<file path="config.mk">
export PLATFORM = ihp-sg13g2
export DESIGN_NAME = pipe_stage_chain
export DESIGN_NICKNAME = d
export VERILOG_FILES = /design/src/rtl/pipe_stage_chain_pkg.sv /design/src/rtl/pipe_stage_chain_fwd_lookup.sv /design/src/rtl/pipe_stage_chain.sv
export SDC_FILE = /design/constraint.sdc
export NUM_CORES = 2
export LEC_CHECK = 0
export BUFFER_PORTS_ARGS = -buffer_cell sg13g2_buf_2
export CAP_MARGIN = 20
export CORE_MARGIN = 22
export CORE_UTILIZATION = 40
export DETAILED_ROUTE_END_ITERATION = 8
export PLACE_DENSITY = 0.68
export SLEW_MARGIN = 20
export SYNTH_ARGS = -nofsm -noshare
export SYNTH_HDL_FRONTEND = slang
export SYNTH_HIERARCHICAL = 1
export SYNTH_SLANG_ARGS = --single-unit
</file>
<file path="constraint.sdc">
create_clock -name clk -period 34.4 [get_ports clk]
set_clock_uncertainty 0.2 [all_clocks]
set_input_delay 0 -clock clk [delete_from_list [all_inputs] [get_ports clk]]
set_output_delay 0 -clock clk [all_outputs]
set_load 0.02 [all_outputs]
</file>
<file path="src/rtl/pipe_stage_chain_pkg.sv">
// pipe_stage_chain_pkg: shared constants and the stage-action type of the pipeline register chain.
package pipe_stage_chain_pkg;
  localparam int DEF_STAGES = 4;
  localparam int DEF_PW = 128;
  localparam int DEF_DW = 32;
  localparam int DEF_RW = 5;
  localparam int RW_ZERO = 0;
  typedef enum logic [1:0] {ACT_ADV, ACT_HOLD, ACT_KILL} stage_act_e;
endpackage

</file>
<file path="src/rtl/pipe_stage_chain_fwd_lookup.sv">
// pipe_fwd_lookup: youngest-first register match over all in-flight stage entries for one source port.
module pipe_fwd_lookup
  import pipe_stage_chain_pkg::*;
#(
  parameter int STAGES = DEF_STAGES,
  parameter int DW = DEF_DW,
  parameter int RW = DEF_RW
) (
  input  logic [STAGES-1:0]         e_valid,
  input  logic [STAGES-1:0]         e_wen,
  input  logic [STAGES-1:0]         e_rdy,
  input  logic [STAGES-1:0][RW-1:0] e_rd,
  input  logic [STAGES-1:0][DW-1:0] e_data,
  input  logic [RW-1:0]             rs,
  output logic                      hit,
  output logic [DW-1:0]             data,
  output logic                      pend
);
  always_comb begin
    hit = 1'b0;
    data = '0;
    pend = 1'b0;
    for (int k = STAGES - 1; k >= 0; k--)
      if (e_valid[k] && e_wen[k] && e_rd[k] == rs && rs != RW'(RW_ZERO)) begin
        hit = e_rdy[k];
        data = e_rdy[k] ? e_data[k] : '0;
        pend = ~e_rdy[k];
      end
  end
endmodule

</file>
<file path="src/rtl/pipe_stage_chain.sv">
// pipe_stage_chain: N-stage pipeline register chain with stall, flush, result capture and forwarding.
module pipe_stage_chain
  import pipe_stage_chain_pkg::*;
#(
  parameter int STAGES = DEF_STAGES,
  parameter int PW = DEF_PW,
  parameter int DW = DEF_DW,
  parameter int RW = DEF_RW
) (
  input  logic                 clk,
  input  logic                 rst,
  input  logic                 in_valid,
  input  logic [PW-1:0]        in_payload,
  input  logic [RW-1:0]        in_rd,
  input  logic                 in_wen,
  output logic                 in_ready,
  input  logic [STAGES-1:0]    stall,
  input  logic [STAGES-1:0]    flush,
  input  logic [STAGES-1:0]    res_we,
  input  logic [STAGES*DW-1:0] res_data,
  output logic [STAGES-1:0]    stg_valid,
  output logic [STAGES*PW-1:0] stg_payload,
  input  logic [2*RW-1:0]      fwd_rs,
  output logic [1:0]           fwd_hit,
  output logic [2*DW-1:0]      fwd_data,
  output logic                 fwd_stall,
  output logic                 wb_valid,
  output logic [RW-1:0]        wb_rd,
  output logic [DW-1:0]        wb_data
);
  logic [STAGES-1:0] v, wen, rdy, hold, kill, cap;
  logic [STAGES-1:0][RW-1:0] rd;
  logic [STAGES-1:0][PW-1:0] pay;
  logic [STAGES-1:0][DW-1:0] dat, rdat;
  logic [1:0] pend;
  assign rdat = res_data;
  assign cap = res_we & v;
  // hold[k]: some stage at or above k stalls; kill[k]: some flush at or above k
  always_comb begin
    hold = '0;
    kill = '0;
    for (int k = 0; k < STAGES; k++) begin
      hold[k] = |(stall >> k);
      kill[k] = |(flush >> k);
    end
  end
  for (genvar g = 0; g < STAGES; g++) begin : stg
    logic v_d, v_q, wen_d, wen_q, rdy_d, rdy_q, sv, swen, srdy;
    logic [RW-1:0] rd_d, rd_q, srd;
    logic [PW-1:0] pay_d, pay_q, spay;
    logic [DW-1:0] dat_d, dat_q, sdat;
    stage_act_e act;
    if (g == 0) begin : src
      assign sv = in_valid;
      assign swen = in_wen;
      assign srd = in_rd;
      assign spay = in_payload;
      assign srdy = 1'b0;
      assign sdat = '0;
    end else begin : src
      assign sv = v[g-1] & ~hold[g-1] & ~kill[g-1];
      assign swen = wen[g-1];
      assign srd = rd[g-1];
      assign spay = pay[g-1];
      assign srdy = rdy[g-1] | cap[g-1];
      assign sdat = cap[g-1] ? rdat[g-1] : dat[g-1];
    end
    assign act = kill[g] ? ACT_KILL : hold[g] ? ACT_HOLD : ACT_ADV;
    always_comb begin
      v_d = act == ACT_KILL ? 1'b0 : act == ACT_HOLD ? v_q : sv;
      wen_d = act == ACT_HOLD ? wen_q : swen;
      rd_d = act == ACT_HOLD ? rd_q : srd;
      pay_d = act == ACT_HOLD ? pay_q : spay;
      rdy_d = act == ACT_HOLD ? (rdy_q | cap[g]) : srdy;
      dat_d = act == ACT_HOLD ? (cap[g] ? rdat[g] : dat_q) : sdat;
    end
    always_ff @(posedge clk or posedge rst)
      if (rst) begin
        v_q <= 1'b0;
        wen_q <= 1'b0;
        rdy_q <= 1'b0;
        rd_q <= '0;
        pay_q <= '0;
        dat_q <= '0;
      end else begin
        v_q <= v_d;
        wen_q <= wen_d;
        rdy_q <= rdy_d;
        rd_q <= rd_d;
        pay_q <= pay_d;
        dat_q <= dat_d;
      end
    assign v[g] = v_q;
    assign wen[g] = wen_q;
    assign rdy[g] = rdy_q;
    assign rd[g] = rd_q;
    assign pay[g] = pay_q;
    assign dat[g] = dat_q;
  end
  for (genvar p = 0; p < 2; p++) begin : fwd
    pipe_fwd_lookup #(.STAGES(STAGES), .DW(DW), .RW(RW)) u_lookup (
      .e_valid(v),
      .e_wen(wen),
      .e_rdy(rdy),
      .e_rd(rd),
      .e_data(dat),
      .rs(fwd_rs[p*RW +: RW]),
      .hit(fwd_hit[p]),
      .data(fwd_data[p*DW +: DW]),
      .pend(pend[p])
    );
  end
  assign fwd_stall = |pend;
  assign in_ready = ~|stall;
  assign stg_valid = v;
  assign stg_payload = pay;
  assign wb_valid = v[STAGES-1] & wen[STAGES-1] & rdy[STAGES-1];
  assign wb_rd = rd[STAGES-1];
  assign wb_data = dat[STAGES-1];
endmodule

</file>
# Word-level counts from Yosys, hierarchy flattened
# Index checks and enable logic that the tools add are counted.
# Widths: inputs -> output; s select.
[op_classes] bitwise=23 n_reduce_logical=30 mux=56 n_eq_ne=21
[ops] cell="$mux 32" n=20
[ops] cell="$eq 5x5->1" n=8
[ops] cell="$mux 1" n=32
[ops] cell="$logic_and 1x1->1" n=20
[ops] cell="$ne 2x2->1 const B" n=5
[ops] cell="$not 1->1" n=10
[ops] cell="$reduce_bool 5->1" n=2
[ops] cell="$and 1x1->1" n=8
[ops] cell="$eq 2x1->1 const B" n=4
[ops] cell="$eq 2x2->1 const B" n=4
[ops] cell="$mux 2" n=4
[ops] cell="$reduce_or 4->1" n=2
[ops] cell="$reduce_or 2->1" n=3
[ops] cell="$reduce_or 3->1" n=2
[ops] cell="$and 4x4->4" n=1
[ops] cell="$or 1x1->1" n=4
[ops] cell="$logic_not 1->1" n=1
[totals] output_inout_bits=622 wordCells=154 inputBits=287 regBits=672

# Depth between registers and ports, before layout
[logic_depth] word_depth=8 mapped_depth=8 mapped_depth_nobuf=6

# Cells and area by module
# Netlist, hierarchy kept.
[by_module_without_submodules] module="pipe_stage_chain" cells_each=1601 instances=1 area_each_um2=49230.1
[by_module_without_submodules] module="pipe_fwd_lookup" cells_each=294 instances=2 area_each_um2=3082.7

# Least setup slack after synthesis
# No wires, ideal clock.
[synth_path] path_kind="register to output" start="reg stg[3].rd_q[0], in the netlist wb_rd[0]" end="out fwd_data[10]" required_ns=34.200 path_buffers=1 setup_slack_ns=32.799 arrival_time_ns=1.401 path_stages_with_launch=7 path_cell_list="dfrbpq_1 -> xnor2_1 -> nand4_1 -> nor4_2 -> buf_8 -> nand3_1 -> a221oi_1"
[synth_via] elab_chain_len=7
[synth_lines] element="start: declaration" line="pipe_stage_chain.sv:49" text="logic [RW-1:0] rd_d, rd_q, srd;"
[synth_lines] element="start signal: assignment" line="pipe_stage_chain.sv:89" text="rd_q <= rd_d;"
[synth_lines] element="$eq 5x5->1" line="pipe_stage_chain_fwd_lookup.sv:24" text="if (e_valid[k] && e_wen[k] && e_rd[k] == rs && rs != RW'(RW_ZERO)) begin"
[synth_lines] element="$logic_and 1x1->1 (2 in a row)" line="pipe_stage_chain_fwd_lookup.sv:24"
[synth_lines] element="$mux 32 (4 in a row)" line="pipe_stage_chain_fwd_lookup.sv:24"
[synth_lines] element="end: declaration" line="pipe_stage_chain.sv:25" text="output logic [2*DW-1:0] fwd_data,"
# Every way passes these cells.

# Final worst setup path
[layout_path] start="in flush[2]" end="reg stg[1].dat_q[14]"
[layout_via] elab_chain_len=4
[layout_lines] element="start: declaration" line="pipe_stage_chain.sv:18" text="input logic [STAGES-1:0] flush,"
[layout_lines] element="$reduce_or 3->1" line="pipe_stage_chain.sv:44" text="kill[k] = |(flush >> k);"
[layout_lines] element="$mux 2" line="pipe_stage_chain.sv:68" text="assign act = kill[g] ? ACT_KILL : hold[g] ? ACT_HOLD : ACT_ADV;"
[layout_lines] element="$eq 2x1->1" line="pipe_stage_chain.sv:75" text="dat_d = act == ACT_HOLD ? (cap[g] ? rdat[g] : dat_q) : sdat;"
[layout_lines] element="$mux 32" line="pipe_stage_chain.sv:75"
[layout_lines] element="named net stg[1].dat_d[14]" line="pipe_stage_chain.sv:51" text="logic [DW-1:0] dat_d, dat_q, sdat;"
[layout_lines] element="end signal: assignment" line="pipe_stage_chain.sv:91" text="dat_q <= dat_d;"
[layout_lines] element="end: declaration" line="pipe_stage_chain.sv:51"
# The timed path passes the listed nets, and every way through them passes these cells.
# A chain may end at the register's enable or synchronous reset.

==> PnR_summary.wiki <==
{| class="wikitable"
! Metric !! Value
|-
| Number of cells traversed by the worst register-to-register path || 7
|-
| Total via count after detailed routing || 24.4k
|-
| Maximum resistive drop on vdd || 0.000336 V
|-
| Unrepaired setup endpoints after global routing || false
|-
| Minimum clock period after layout || 3.31 ns
|-
| CTS tree || done
|-
| Leakage power figure || 4.59 uW
|-
| Crit Path Category || primary input to flip-flop
|-
| Worst setup EP type || flip-flop
|-
| Count of endpoints failing hold in the final timing report || 0
|-
| Number of cells in the finished layout apart from fillers || 3832
|-
| Fraction of final layout cells sized beyond drive strength 1 || 0.269
|-
| Post-synth net total || 2476
|-
| Tap cell count || 0
|-
| Average cell area after synthesis || 25.3 um2
|-
| Total Routed Length || 163 mm
|-
| Sum of negative setup slack || 0 ns
|-
| Total number of yosys warnings || 5
|-
| Number of top-level design ports || 909
|-
| Max-capacitance violation count || 0
|-
| Worst hold margin || 0.0318 ns
|-
| Floorplan die height || 416 um
|-
| Post-layout utilization of the core || 0.553
|-
| Most common cell after layout, fill and taps aside || buf_2
|-
| Hold path endpoint || in_ready
|-
| Number of iterations in the first detailed-routing pass || 5
|-
| Library cell contributing the largest single delay on the critical path || nor2_1
|-
| Post-synthesis cell type count || 33
|-
| Relative max-transition margin || 0.794
|-
| Post-DP HPWL || 125 mm
|-
| Type of origin of the critical path || primary input
|-
| Remaining Overflow, GRT || 0
|-
| Critical register-to-register path endpoint || stg[2].dat_q[20]$_DFF_PP0_
|-
| Total of flip-flops plus latches after synthesis || 672
|-
| Clock Latency Late Sink || 0.35 ns
|-
| Max-slew violations || 0
|-
| Launch instance of the worst register-to-register path || stg[1].v_q$_DFFE_PP0P_
|-
| Cell depth of the worst min-delay path || 3
|-
| Drc violations || 0
|-
| Clock-pin slew on the worst setup and hold paths || 0.02 ns
|-
| Pre-CTS WS || 31.84 ns
|-
| Row count || 98
|-
| Antenna-violating nets left || 0
|-
| First-pass GRT wire length || 227 mm
|-
| Critical path's most frequent cell || buf_1
|-
| CP Cell Sequence || dlygate4sd3_1, buf_2, or3_1, dlygate4sd3_1, nor2_1, buf_1, buf_1, buf_1, buf_1, buf_1, mux2_1, dlygate4sd3_1
|-
| Area of combinational cells with multiple inputs || 0.0199 mm2
|-
| Global-route total usage across every layer || 0.118
|-
| Min-Delay Startpoint || stall[0]
|-
| Number of buffers added by the clock tree synthesis step || 101
|-
| Top library cells by usage in the layout, fill and taps aside || buf_2, mux2_1, dfrbpq_1, dlygate4sd3_1, buf_1
|-
| Global placer's final weighted congestion || 0.658
|-
| Sequential area share after synthesis || 0.594
|-
| Via count of the first global-routing pass || 25.5k
|-
| Combined flip-flop and latch cell area || 0.0329 mm2
|-
| Buffers added on ports || 908
|-
| Number of levels the H-tree was split into || 4
|-
| Top achievable clock speed || 0.302 GHz
|-
| Gate Count Post-Synth || 2189
|-
| Arrival @ worst endpoint || 3.34 ns
|-
| Number of buffers on the longest clock path || 3
|-
| Violations in the final reports || fanout limit
|-
| WP buf/inv || 9
|-
| Pwr dens || 27.4 mW/mm2
|-
| Clk sinks || 672
|-
| Post-CTS setup repair buffer count || 0
|-
| Placeable core area || 0.138 mm2
|-
| Worst Tran Pin Value || 0.518 ns
|-
| Starting density of the core || 0.402
|-
| Hold WC Path Type || primary input to primary output
|-
| Cell family with the largest share of critical-path delay || buffers and inverters
|-
| Final count of negative-setup-slack endpoints || 0
|-
| Final clock period utilization by the worst path || 0.0964
|-
| Result of the run || finished with violations
|-
| Worst setup margin || 31.09 ns
|-
| Summed instance area of the synthesized netlist || 0.0554 mm2
|-
| Per-cell routed wire length || 42.6 um
|-
| Die Outline Area || 0.173 mm2
|-
| Delay contributed by the slowest stage of the critical path || 0.41 ns
|-
| Highest fanout seen on the critical path || 8
|-
| Filler Cells Inserted || 6776
|-
| Post-layout nets || 4108
|-
| Die width || 416 um
|-
| Master cell of the clock root buffer || buf_16
|-
| Required time of the critical path || 34.43 ns
|-
| DRC violation total after the first TritonRoute iteration || 1624
|-
| Placed insts || 3250
|-
| Antenna violations before repair || 4
|-
| Routed vias/inst || 6.36
|-
| Pin count of the biggest net entering global routing || 17
|-
| Max-fanout violation count || 1
|-
| Worst-case register-to-register setup slack || 31.87 ns
|-
| Most frequently used flop master after synthesis || dfrbpq_1
|-
| Area delta synth->final || 37.7%
|}
-- per-layer routing --
metal,vias to the layer above,GRT usage,routed length [um]
Metal5,-,0.00124,571
Metal1,11800,-,-
Metal4,29,0.00451,6080
Metal3,794,0.195,74800
Metal2,11800,0.281,81700
-- metrics by stage --
stage / instance area [um2] / power (uW)
after floorplan: 55400 / 1290
after global placement: 63500 / 1340
after detailed placement: 63500 / 1340
after CTS: 76300 / 2080
after global routing: 76300 / 2130
final: 76300 / 2090
-- kinds of logic (layout without fill, tap and decap cells) --
logic type | Yosys count | in the layout | share of synthesized area
AND/OR/NAND/NOR | 387 | 387 | 0.0688
other | 0 | 1 | 0
flip-flops | 672 | 672 | 0.594
XOR/XNOR | 30 | 30 | 0.00786
AO/OA/AOI/OAI | 147 | 147 | 0.0315
buffers and inverters | 189 | 1831 | 0.0473
multiplexers | 764 | 764 | 0.250
-- timing repair --
item | CTS | global route
hold buffers | 468 | 0
resized for setup | 0 | 0
hold endpoints to repair | 297 | 0
-- worst max-delay path by stage --
stage	startpoint	to	slack, ns	depth (start not counted)
finish	flush[2]	stg[1].dat_q[14]$_DFF_PP0_	31.09	12
global route	flush[1]	stg[1].dat_q[14]$_DFF_PP0_	31.00	12
CTS	flush[3]	stg[1].dat_q[14]$_DFF_PP0_	31.16	12
detailed placement	flush[3]	stg[1].dat_q[23]$_DFF_PP0_	31.84	9
global placement	flush[3]	stg[1].dat_q[19]$_DFF_PP0_	31.88	9
floorplan	rst	stg[0].dat_q[0]$_DFF_PP0_	22.72	1
-- worst reg2reg max path, delay by kind of cell (launching register included) --
family | cells | stage delay, ns
buf+inv | 4 | 1.12
flops | 1 | 0.35
mux | 2 | 0.31
simple gates | 1 | 0.42
-- registers in the layout, summed over array words and instances, names as in the netlist --
signal,cells
stg.pay_q,512
stg.wen_q,4
stg.rdy_q,4
stg.rd_q,15
wb_rd,5
stg.v_q,4
stg.dat_q,96
wb_data,32
-- synthesized netlist by cell type (all sizes together) (2+ instances only) --
master    n  area [um2]
inv       7        38.1
nor3     69         633
a221oi   70        1020
or2       3        27.2
and2      9        81.6
nand2    82         595
buf     182        2580
nor2      5        36.3
nor4     12         174
a21o      5        63.5
xnor2    22         319
nand4     6        65.3
dfrbpq  672       32900
or4       2        29.0
and4     64         929
nand3    71         644
a21oi    67         619
o21ai     4        36.3
mux2    764       13900
and3      2        25.4
nand2b   24         223
xor2      8         116
nor2b    37         336
-- power breakdown --
part / internal, uW / switching, uW / total [uW]
Sequential: 1120 / 35.0 / 1150
Combinational: 108 / 108 / 216
Clock: 476 / 240 / 720
-- layout make-up --
class	instances	area share
clock buffers	113	0.0672
inverters	7	0.000500
multi-input cells	1328	0.260
diodes	1	0.0000714
flip-flops and latches	672	0.432
repair buffers	1711	0.240
Note: power is estimated with default switching activity, not from simulation.
